**src/rtl/fridge_ctrl_pkg.sv**
```systemverilog
// Shared types and helpers for the fridge PID control slice.
// Holds the fixed-point width, sequencer state encoding and the duty clamp.
package fridge_ctrl_pkg;

    localparam int Q8_8_W = 16;

    localparam logic signed [Q8_8_W-1:0] DUTY_SAFE = 16'sh0000;

    typedef enum logic [2:0] {
        IDLE    = 3'd0,
        REQ     = 3'd1,
        COMPUTE = 3'd2,
        SETTLE  = 3'd3,
        CAPTURE = 3'd4,
        FAULT   = 3'd5
    } seq_state_t;

    // Signed saturation of a Q8.8 value into [lo, hi].
    function automatic logic [Q8_8_W-1:0] clamp_q8_8(
        input logic signed [Q8_8_W-1:0] v,
        input logic signed [Q8_8_W-1:0] lo,
        input logic signed [Q8_8_W-1:0] hi
    );
        if (v < lo) begin
            return lo;
        end else if (v > hi) begin
            return hi;
        end else begin
            return v;
        end
    endfunction

endpackage

```
**src/rtl/sample_timer.sv**
```systemverilog
// Sample-rate prescaler: counts 0..SAMPLE_DIV-1 while run is high and
// emits a one-cycle tick on the terminal count; parked at zero otherwise.
module sample_timer #(
    parameter int SAMPLE_DIV = 1000
) (
    input  logic clk,
    input  logic rst,
    input  logic run,
    output logic tick
);

    localparam int CW = (SAMPLE_DIV > 1) ? $clog2(SAMPLE_DIV) : 1;
    localparam logic [CW-1:0] LAST = CW'(SAMPLE_DIV - 1);

    logic [CW-1:0] count;

    always_ff @(posedge clk or posedge rst) begin
        if (rst) begin
            count <= '0;
        end else if (!run) begin
            count <= '0;
        end else if (count == LAST) begin
            count <= '0;
        end else begin
            count <= count + 1'b1;
        end
    end

    assign tick = run && (count == LAST);

endmodule

```
**src/rtl/pid_sample_sequencer.sv**
```systemverilog
// Sequences one PID sample per timer tick: fetch a sensor reading, strobe the
// PID with shadowed gains, then clamp and publish its output as compressor duty.
module pid_sample_sequencer
    import fridge_ctrl_pkg::*;
#(
    parameter int                         SAMPLE_DIV  = 1000,
    parameter int                         PID_LATENCY = 2,
    parameter int                         ACK_TIMEOUT = 255,
    parameter logic signed [Q8_8_W-1:0]   OUT_MIN     = 16'sh0000,
    parameter logic signed [Q8_8_W-1:0]   OUT_MAX     = 16'sh6400
) (
    input  logic              clk,
    input  logic              rst,
    input  logic              run,
    input  logic [Q8_8_W-1:0] cfg_setpoint,
    input  logic [Q8_8_W-1:0] cfg_kp,
    input  logic [Q8_8_W-1:0] cfg_ki,
    input  logic [Q8_8_W-1:0] cfg_kd,
    input  logic              cfg_update,
    output logic              sensor_req,
    input  logic              sensor_ack,
    input  logic [Q8_8_W-1:0] sensor_data,
    output logic              pid_enable,
    output logic [Q8_8_W-1:0] pid_setpoint,
    output logic [Q8_8_W-1:0] pid_feedback,
    output logic [Q8_8_W-1:0] pid_kp,
    output logic [Q8_8_W-1:0] pid_ki,
    output logic [Q8_8_W-1:0] pid_kd,
    input  logic [Q8_8_W-1:0] pid_output,
    output logic [Q8_8_W-1:0] duty,
    output logic              duty_valid,
    output logic              fault,
    output logic              overrun,
    input  logic              fault_clr,
    output logic [15:0]       sample_count,
    output seq_state_t        state_dbg
);

    localparam int TW = $clog2(ACK_TIMEOUT + 1);
    localparam int SW = (PID_LATENCY > 1) ? $clog2(PID_LATENCY + 1) : 1;
    localparam logic [TW-1:0] TO_LAST     = TW'(ACK_TIMEOUT - 1);
    localparam logic [SW-1:0] SETTLE_LAST = SW'(PID_LATENCY - 1);

    seq_state_t        state;
    seq_state_t        state_nxt;
    logic              tick;
    logic [TW-1:0]     to_cnt;
    logic [SW-1:0]     st_cnt;
    logic              pend;
    logic [Q8_8_W-1:0] pend_setpoint;
    logic [Q8_8_W-1:0] pend_kp;
    logic [Q8_8_W-1:0] pend_ki;
    logic [Q8_8_W-1:0] pend_kd;

    logic start;
    logic ack_ok;
    logic timeout;
    logic settle_done;
    logic overrun_evt;

    sample_timer #(
        .SAMPLE_DIV(SAMPLE_DIV)
    ) u_timer (
        .clk (clk),
        .rst (rst),
        .run (run),
        .tick(tick)
    );

    assign start       = (state == IDLE) && tick;
    assign overrun_evt = (state != IDLE) && tick;
    assign ack_ok      = (state == REQ) && sensor_ack;
    assign timeout     = (state == REQ) && !sensor_ack && (to_cnt == TO_LAST);
    assign settle_done = (state == SETTLE) && (st_cnt == SETTLE_LAST);
    assign state_dbg   = state;

    // Sensor handshake: sensor_req is high for every REQ cycle; a cycle with
    // sensor_req && sensor_ack transfers sensor_data, and req drops the cycle after.
    always_comb begin
        state_nxt  = state;
        sensor_req = 1'b0;
        pid_enable = 1'b0;
        case (state)
            IDLE: begin
                if (start) state_nxt = REQ;
            end
            REQ: begin
                sensor_req = 1'b1;
                if (ack_ok) begin
                    state_nxt = COMPUTE;
                end else if (timeout) begin
                    state_nxt = FAULT;
                end
            end
            COMPUTE: begin
                pid_enable = 1'b1;
                state_nxt  = SETTLE;
            end
            SETTLE: begin
                if (settle_done) state_nxt = CAPTURE;
            end
            CAPTURE: begin
                state_nxt = IDLE;
            end
            FAULT: begin
                if (fault_clr) state_nxt = IDLE;
            end
            default: begin
                state_nxt = IDLE;
            end
        endcase
    end

    always_ff @(posedge clk or posedge rst) begin
        if (rst) begin
            state  <= IDLE;
            to_cnt <= '0;
            st_cnt <= '0;
        end else begin
            state  <= state_nxt;
            to_cnt <= (state == REQ) ? to_cnt + 1'b1 : '0;
            st_cnt <= (state == SETTLE) ? st_cnt + 1'b1 : '0;
        end
    end

    // Gains only change at the start of a sequence so one sample never mixes sets.
    always_ff @(posedge clk or posedge rst) begin
        if (rst) begin
            pend          <= 1'b0;
            pend_setpoint <= '0;
            pend_kp       <= '0;
            pend_ki       <= '0;
            pend_kd       <= '0;
            pid_setpoint  <= '0;
            pid_kp        <= '0;
            pid_ki        <= '0;
            pid_kd        <= '0;
        end else begin
            if (cfg_update) begin
                pend_setpoint <= cfg_setpoint;
                pend_kp       <= cfg_kp;
                pend_ki       <= cfg_ki;
                pend_kd       <= cfg_kd;
            end
            if (start) begin
                pend <= 1'b0;
                if (cfg_update) begin
                    pid_setpoint <= cfg_setpoint;
                    pid_kp       <= cfg_kp;
                    pid_ki       <= cfg_ki;
                    pid_kd       <= cfg_kd;
                end else if (pend) begin
                    pid_setpoint <= pend_setpoint;
                    pid_kp       <= pend_kp;
                    pid_ki       <= pend_ki;
                    pid_kd       <= pend_kd;
                end
            end else if (cfg_update) begin
                pend <= 1'b1;
            end
        end
    end

    // duty and duty_valid are registered on the last SETTLE cycle so both are
    // visible together during CAPTURE.
    always_ff @(posedge clk or posedge rst) begin
        if (rst) begin
            pid_feedback <= '0;
            duty         <= DUTY_SAFE;
            duty_valid   <= 1'b0;
            sample_count <= '0;
            fault        <= 1'b0;
            overrun      <= 1'b0;
        end else begin
            if (ack_ok) begin
                pid_feedback <= sensor_data;
            end
            duty_valid <= settle_done || timeout;
            if (settle_done) begin
                duty         <= clamp_q8_8(pid_output, OUT_MIN, OUT_MAX);
                sample_count <= sample_count + 16'd1;
            end else if (timeout) begin
                duty <= OUT_MIN;
            end
            if (timeout) begin
                fault <= 1'b1;
            end else if (fault_clr) begin
                fault <= 1'b0;
            end
            if (overrun_evt) begin
                overrun <= 1'b1;
            end else if (fault_clr) begin
                overrun <= 1'b0;
            end
        end
    end

endmodule

```
**config.mk**
```make
export PLATFORM = ihp-sg13g2
export DESIGN_NAME = pid_sample_sequencer
export DESIGN_NICKNAME = d
export VERILOG_FILES = /design/src/rtl/fridge_ctrl_pkg.sv /design/src/rtl/sample_timer.sv /design/src/rtl/pid_sample_sequencer.sv
export SDC_FILE = /design/constraint.sdc
export NUM_CORES = 1
export LEC_CHECK = 0
export ABC_AREA = 1
export BUFFER_PORTS_ARGS = -buffer_cell sg13g2_buf_2
export CORE_MARGIN = 30
export CORE_UTILIZATION = 45
export CTS_CLUSTER_DIAMETER = 200
export DETAILED_ROUTE_END_ITERATION = 10
export PLACE_DENSITY = 0.77
export RECOVER_POWER = 25
export SETUP_SLACK_MARGIN = 0.1
export SYNTH_ARGS = -nofsm -noshare
export SYNTH_HDL_FRONTEND = slang
export SYNTH_SLANG_ARGS = --single-unit
```
**constraint.sdc**
```tcl
create_clock -name clk -period 4.2 [get_ports clk]
set_input_delay 0.42 -clock clk [delete_from_list [all_inputs] [get_ports clk]]
set_output_delay 0.42 -clock clk [all_outputs]
set_load 0.03 [all_outputs]
```
==> results of run 1 <==
## metrics by stage
stage | setup WS, ns | instances | util (%) | power [mW] | hold WS (ns)
after detailed placement | 2.21 | 981 | 51.7 | 3.57 | 0.263
after global placement | 2.29 | 981 | 51.7 | 3.56 | 0.250
after CTS | 2.27 | 1015 | 55.9 | 5.20 | 0.262
final | 2.13 | 1015 | 55.6 | 5.16 | 0.276
after global routing | 1.85 | 1015 | 55.6 | 5.33 | 0.259
after floorplan | 0.148 | 723 | - | 3.34 | 0.242
## cell usage after synthesis (9+ instances only)
cell type	n
dfrbpq_1	202
nand2_1	55
inv_1	99
nor2_1	27
mux2_1	80
buf_1	9
nor3_1	21
o21ai_1	73
nand2_2	60
nand3_1	19
xnor2_1	11
## sequential cells by signal (all words and copies together), names as in the netlist, 3 cells and up
register       flops
pend_kd           16
pend_ki           16
pend_kp           16
pend_setpoint     16
pid_feedback      16
pid_kd            16
pid_ki            16
pid_kp            16
pid_setpoint      16
sample_count      16
duty              15
u_timer.count     10
to_cnt             8
state_dbg          3
## logic make-up after synthesis
family	after synthesis	synth area share, %
AO/OA/AOI/OAI	83	4.99
XOR/XNOR	14	1.31
buffers and inverters	129	7.49
flip-flops	202	64.0
multiplexers	80	9.39
other	1	0.0470
AND/OR/NAND/NOR	214	12.7
## area by class of cell
| cell class | count | area [um2] |
|---|---|---|
| Timing Repair Buffer | 286 | 2380 |
| Clock buffer | 34 | 1430 |
| Fill cell | 1733 | 14900 |
| Sequential cell | 202 | 9900 |
| Tie cell | 1 | 7.26 |
| Inverter | 101 | 552 |
| Multi-Input combinational cell | 391 | 4370 |
## worst max-delay path: stages, from the launching register on
cell	delay, ns
dfrbpq_1	0.20
nand2_1	0.08
nor2b_1	0.18
nand2_2	0.08
nand2b_1	0.14
nor2_1	0.16
nand2_2	0.08
a21oi_2	0.19
buf_1	0.25
buf_1	0.22
buf_1	0.23
nand2_2	0.07
o21ai_1	0.05
## where the power goes
group / switching [mW] / total (mW) / internal (mW)
registers: 0.0832 / 2.90 / 2.81
logic: 0.386 / 0.640 / 0.254
clock network: 0.543 / 1.63 / 1.08
total: 1.01 / 5.16 / 4.15
## per-layer routing
metal | track usage [%] | wire, um | up-vias
Metal3 | 10.4 | 13400 | 61
Metal1 | - | - | 3074
Metal2 | 16.5 | 16800 | 2584
Metal4 | 0.0781 | 470 | 0
Metal5 | 0 | 0 | -
## worst min-delay path by stage
stage	from	end	slack [ns]	depth (start not counted)
final	fault_clr	overrun	0.28	2
after detailed placement	st_cnt[0]	st_cnt[0]	0.26	1
after global routing	fault_clr	overrun	0.26	2
after floorplan	st_cnt[0]	st_cnt[0]	0.24	1
after CTS	fault_clr	overrun	0.26	2
after global placement	st_cnt[0]	st_cnt[0]	0.25	1
==> run summary, run 1 <==
=================================================================================
Setup violation total in the final timing report                                0
TNS Setup                                                                    0 ns
Pin count of the biggest net entering global routing                            9
Cells after Synth                                                             723
Starting DRC count in detailed routing                                        298
Setup skew after layout                                                 0.0105 ns
Final standard cell area without fillers                                18600 um2
Number of levels in the clock H-tree                                            2
Count of nets left with antenna violations after detail routing                 0
Fraction of layout cells with a size suffix above 1                         26.7%
Routed via count                                                             5719
Number of diodes                                                                0
Timing endpoint of the critical path                                    pid_kp[9]
Clock latency of the later-clocked register in the worst-skew pair        0.30 ns
Number of antenna violations at the first check in global routing               0
Clock net sink count                                                          202
Root Buffer Master                                                          buf_8
Total of hold buffers inserted after clock tree synthesis                       0
Placed wire-length estimate                                              24600 um
Worst min-delay path class                                           input pin to flip-flop
Peak fanout along the critical path                                             8
Post-cts resize count                                                           0
Placement-stage cell area                                               17300 um2
Category of the worst setup path capture point                          flip-flop
VDD IR max                                                                2.96 mV
Final #Nets                                                                  1116
Yosys warns                                                                     1
GRT Util Overall                                                            6.60%
Number of cells on the worst reg-to-reg path                                   12
Commonest non-fill, non-tap cell in the layout                           dfrbpq_1
CP required                                                               4.36 ns
First-pass DRT Iterations                                                       4
Dominant synthesized flop cell                                           dfrbpq_1
Number of buffers on the longest clock path                                     3
Post-CTS setup buffers                                                          0
Critical Setup Path Class                                            flip-flop to flip-flop
Synthesized Nets                                                              825
Floorplan die width                                                        245 um
Seq/Total Area, Yosys                                                       64.0%
Area grow syn2layout                                                        20.6%
Standard cell core area                                                 33500 um2
Tap cell count                                                                  0
Largest cells by area after synthesis                                dfrbpq_1 64%, mux2_1 9.4%, o21ai_1 4.3%
Power per cell area                                                    277 nW/um2
Highest attainable clock frequency                                      0.483 GHz
Wirelength per Cell                                                       30.2 um
Fin. max-slew vios                                                              0
Number of synthesized register bits                                           202
Crit share post-route                                                       49.3%
Number of global-route vias before repair                                    6126
Worst reg2reg path endpoint                                             pid_kp[9]
Overall overflow remaining after global route                                   0
Run status                                                           finished clean
Setup repair after global routing missed its margin                         false
Wire length of the first global-routing pass                             45600 um
Max-capacitance violation count                                                 0
Area of the die                                                         60200 um2
Final GP Congestion                                                         0.562
Synth Cell Area                                                         15500 um2
Max-fanout violation count                                                      0
Vertical extent of the die                                                 245 um
Least-Margin Pin Slew                                                    0.338 ns
TritonCTS clock tree                                                        built
Total I/O pin count                                                           222
Number of hold violations in the final report                                   0
Worst slew margin relative to its limit                                     86.5%
Number of different library cells in the post-synthesis netlist                34
Launch point of the critical path                                    u_timer.count[0]
Initial standard-cell utilization of the core                               46.1%
Top-area cell type share of the netlist area                                64.0%
Reported leakage power                                                    1070 nW
CTS Buf Count                                                                  31
Most frequent cells in the layout                                    202 x dfrbpq_1, 170 x buf_2, 116 x buf_1
Total length of routed wires                                             30700 um
Origin of the critical flop-to-flop path                             u_timer.count[0]
Synthesized area per cell                                                21.4 um2
Clock transition at the registers of the reported paths                   0.03 ns
Via count normalized by instance count                                       5.63
DRC violations left                                                             0
Final worst path period need                                              2.07 ns
Number of placement rows                                                       48
Startpoint class of the critical path                                   flip-flop
Area leader, netlist                                                     dfrbpq_1
IO Port Bufs                                                                  220
Flop-to-flop setup slack                                                  2.13 ns
Data arrival time at the worst-slack endpoint                             2.23 ns
=================================================================================
No activity file was read; power rests on OpenSTA's default activity.
==> inputs of run 2 (changes only) <==
--- a/config.mk
+++ b/config.mk
@@ -11,7 +11,7 @@
 export CORE_UTILIZATION = 45
 export CTS_CLUSTER_DIAMETER = 200
 export DETAILED_ROUTE_END_ITERATION = 10
-export PLACE_DENSITY = 0.77
+export PLACE_DENSITY = 0.74
 export RECOVER_POWER = 25
 export SETUP_SLACK_MARGIN = 0.1
 export SYNTH_ARGS = -nofsm -noshare
==> constraint.sdc (replaced) <==
create_clock -name clk -period 2.15 [get_ports clk]
set_input_delay 0.215 -clock clk [delete_from_list [all_inputs] [get_ports clk]]
set_output_delay 0.215 -clock clk [all_outputs]
set_load 0.03 [all_outputs]
==> run 2 against run 1 <==
Against the previous run:
- first-iteration DRC count is 22% lower
- non-clock buffer count up 6
- die area unchanged
- clock skew rose by 0.00086 ns
- register-to-register slack got worse by 1.6 ns
- clock power grew 96%
- combinational power is 98% higher
- final cell count up 0.59%
- fmax up 30%
- utilization is 0.48 points higher
- critical path type unchanged
- largest power group unchanged
==> run summary, run 2 (same netlist as run 1, synthesis figures left out) <==
===================================================================================
Number of antenna violations at the first check in global routing                 0   unchanged
Clock latency of the later-clocked register in the worst-skew pair          0.30 ns   about the same
Starting DRC count in detailed routing                                          231   -22%
Placement-stage cell area                                                 17400 um2   +0.38%
Clock net sink count                                                            202   unchanged
Total of hold buffers inserted after clock tree synthesis                         0   unchanged
Final standard cell area without fillers                                  18800 um2   +0.86%
Power after layout                                                          10.1 mW   +96%
Setup skew after layout                                                   0.0113 ns   +0.000863 ns
Run status                                                             finished clean
Number of cells after detailed placement                                        987   +0.61%
Via count normalized by instance count                                         5.58   -0.99%
Fin. max-slew vios                                                                0   unchanged
Least-Margin Pin Slew                                                      0.430 ns   +0.0917 ns
Root Buffer Master                                                            buf_8
Startpoint of the tightest hold check path                                fault_clr
Pin count of the biggest net entering global routing                              9   unchanged
Post-CTS setup buffers                                                            0   unchanged
Setup violation total in the final timing report                                  0   unchanged
Tap cell count                                                                    0   unchanged
Initial standard-cell utilization of the core                                 46.1%   unchanged
Power per cell area                                                      537 nW/um2   +94%
Slowest cell on the critical path                                             buf_1
Reported leakage power                                                      1060 nW   -0.72%
Worst hold margin                                                         0.0682 ns   -0.208 ns
DRC violations left                                                               0   unchanged
Clock transition at the registers of the reported paths                     0.03 ns   about the same
Final #Nets                                                                    1122   +0.54%
Number of global-route vias before repair                                      6159   +0.54%
Setup repair after global routing missed its margin                           false
Area grow syn2layout                                                          21.7%
Sequential standard cell area                                              9900 um2   unchanged
Total I/O pin count                                                             222   unchanged
Max-capacitance violation count                                                   0   unchanged
Highest-utilization routing layer at the global route stage                  Metal2
GRT Util Overall                                                              6.55%   -0.052 points
Peak fanout along the critical path                                               8   unchanged
Most frequent CP cell                                                       nand2_2
Wirelength per Cell                                                         29.9 um   -1.1%
Critical Setup Path Class                                              flip-flop to flip-flop
Highest attainable clock frequency                                        0.630 GHz   +30%
Crit share post-route                                                         73.8%   +25 points
Placed wire-length estimate                                                24700 um   +0.36%
Crit-path cells                                                        nand2_1 > nor2b_2 > nand2_2 > nand2b_2 > nor2_2 > nand2_2 > a21oi_2 > buf_1 > buf_1 > nand2_2 > o21ai_1
Count of placed standard cells in the final layout, fillers left out           1021   +0.59%
TNS Setup                                                                      0 ns   unchanged
Multi-input combinational cell area                                        4390 um2   +0.46%
Final worst path period need                                                1.59 ns   -0.483 ns
Wire length of the first global-routing pass                               45600 um   about the same
Launch point of the critical path                                      u_timer.count[0]
Crit path buffers/inverters                                                       2   -1
Most frequent cells in the layout                                      222 x buf_2, 202 x dfrbpq_1, 99 x inv_1
Count of nets left with antenna violations after detail routing                   0   unchanged
Number of hold violations in the final report                                     0   unchanged
Startpoint class of the critical path                                     flip-flop
Final GP Congestion                                                           0.557   -0.94%
TritonCTS clock tree                                                          built
GR Metal3 Demand/Resource                                                     10.3%   -0.15 points
Number of buffers on the longest clock path                                       3   unchanged
Number of levels in the clock H-tree                                              2   unchanged
Final-layout fill cell count                                                   1730   -0.17%
Data arrival time at the worst-slack endpoint                               1.74 ns   -0.49 ns
GRT Metal4 Usage                                                             0.277%   +0.20 points
Worst min-delay path class                                             input pin to flip-flop
Area of the die                                                           60200 um2   unchanged
Post-cts resize count                                                             0   unchanged
First-pass DRT Iterations                                                         4   unchanged
Commonest non-fill, non-tap cell in the layout                                buf_2
Origin of the critical flop-to-flop path                               u_timer.count[0]
Max-fanout violation count                                                        0   unchanged
IO Port Bufs                                                                    220   unchanged
VDD IR max                                                                  6.70 mV   +130%
Overall overflow remaining after global route                                     0   unchanged
Floorplan die width                                                          245 um   unchanged
Delay of the slowest cell on the worst path                                 0.23 ns   -0.02 ns
Vertical extent of the die                                                   245 um   unchanged
Standard cell core area                                                   33500 um2   unchanged
Delay-heaviest family, CP                                              simple AND/OR/NAND/NOR gates
Number of diodes                                                                  0   unchanged
CP required                                                                 2.31 ns   -2.05 ns
Fraction of layout cells with a size suffix above 1                           32.1%   +5.4 points
Number of placement rows                                                         48   unchanged
Metal2 demand-to-capacity share in global routing                             16.3%   -0.24 points
Total length of routed wires                                               30500 um   -0.56%
Category of the worst setup path capture point                            flip-flop
CTS Buf Count                                                                    31   unchanged
Worst slew margin relative to its limit                                       82.9%   -3.7 points
Routed via count                                                               5696   -0.40%
===================================================================================
run 2: power breakdown:
group | internal (mW) | switching, mW
Sequential | 5.49 | 0.156
Combinational | 0.514 | 0.756
Clock | 2.12 | 1.07
run 2: final timing paths:
path                                  end  slack [ns]  depth (start not counted)
min in group asynchronous        duty[12]        0.49                          3
worst min register to register  st_cnt[0]        0.27                          1
worst max-delay path            pid_kd[4]        0.56                         11
max in group asynchronous       pid_kd[4]        1.01                          5
worst max register to register  pid_kd[4]        0.56                         11
worst min-delay path              overrun        0.07                          2
run 2: worst reg2reg max path, stage delays in order, from the launching register on:
cell,delay [ns]
dfrbpq_1,0.19
nand2_1,0.09
nor2b_2,0.11
nand2_2,0.07
nand2b_2,0.12
nor2_2,0.09
nand2_2,0.06
a21oi_2,0.16
buf_1,0.21
buf_1,0.24
nand2_2,0.08
o21ai_1,0.05
run 2: layout make-up:
| cell class | count | share of cell area, % |
|---|---|---|
| Clock buffer | 34 | 7.62 |
| Inverter | 101 | 2.94 |
| Multi-Input combinational cell | 391 | 23.4 |
| Sequential cell | 202 | 52.6 |
| Tie cell | 1 | 0.0386 |
| Timing Repair Buffer | 292 | 13.4 |
run 2: per-stage QoR:
stage                     util, %  worst slack (ns)
after floorplan                 -             0.779
after global placement       51.9             0.617
after detailed placement     51.9             0.552
after CTS                    56.1             0.546
after global routing         56.1             0.348
final                        56.1             0.563
run 2: routing by layer:
| metal | wire (um) | part of all wire (%) | vias to the layer above |
|---|---|---|---|
| Metal3 | 13200 | 43 | 63 |
| Metal5 | 0 | 0 | - |
| Metal1 | - | - | 3083 |
| Metal2 | 16700 | 55 | 2550 |
| Metal4 | 633 | 2.1 | 0 |
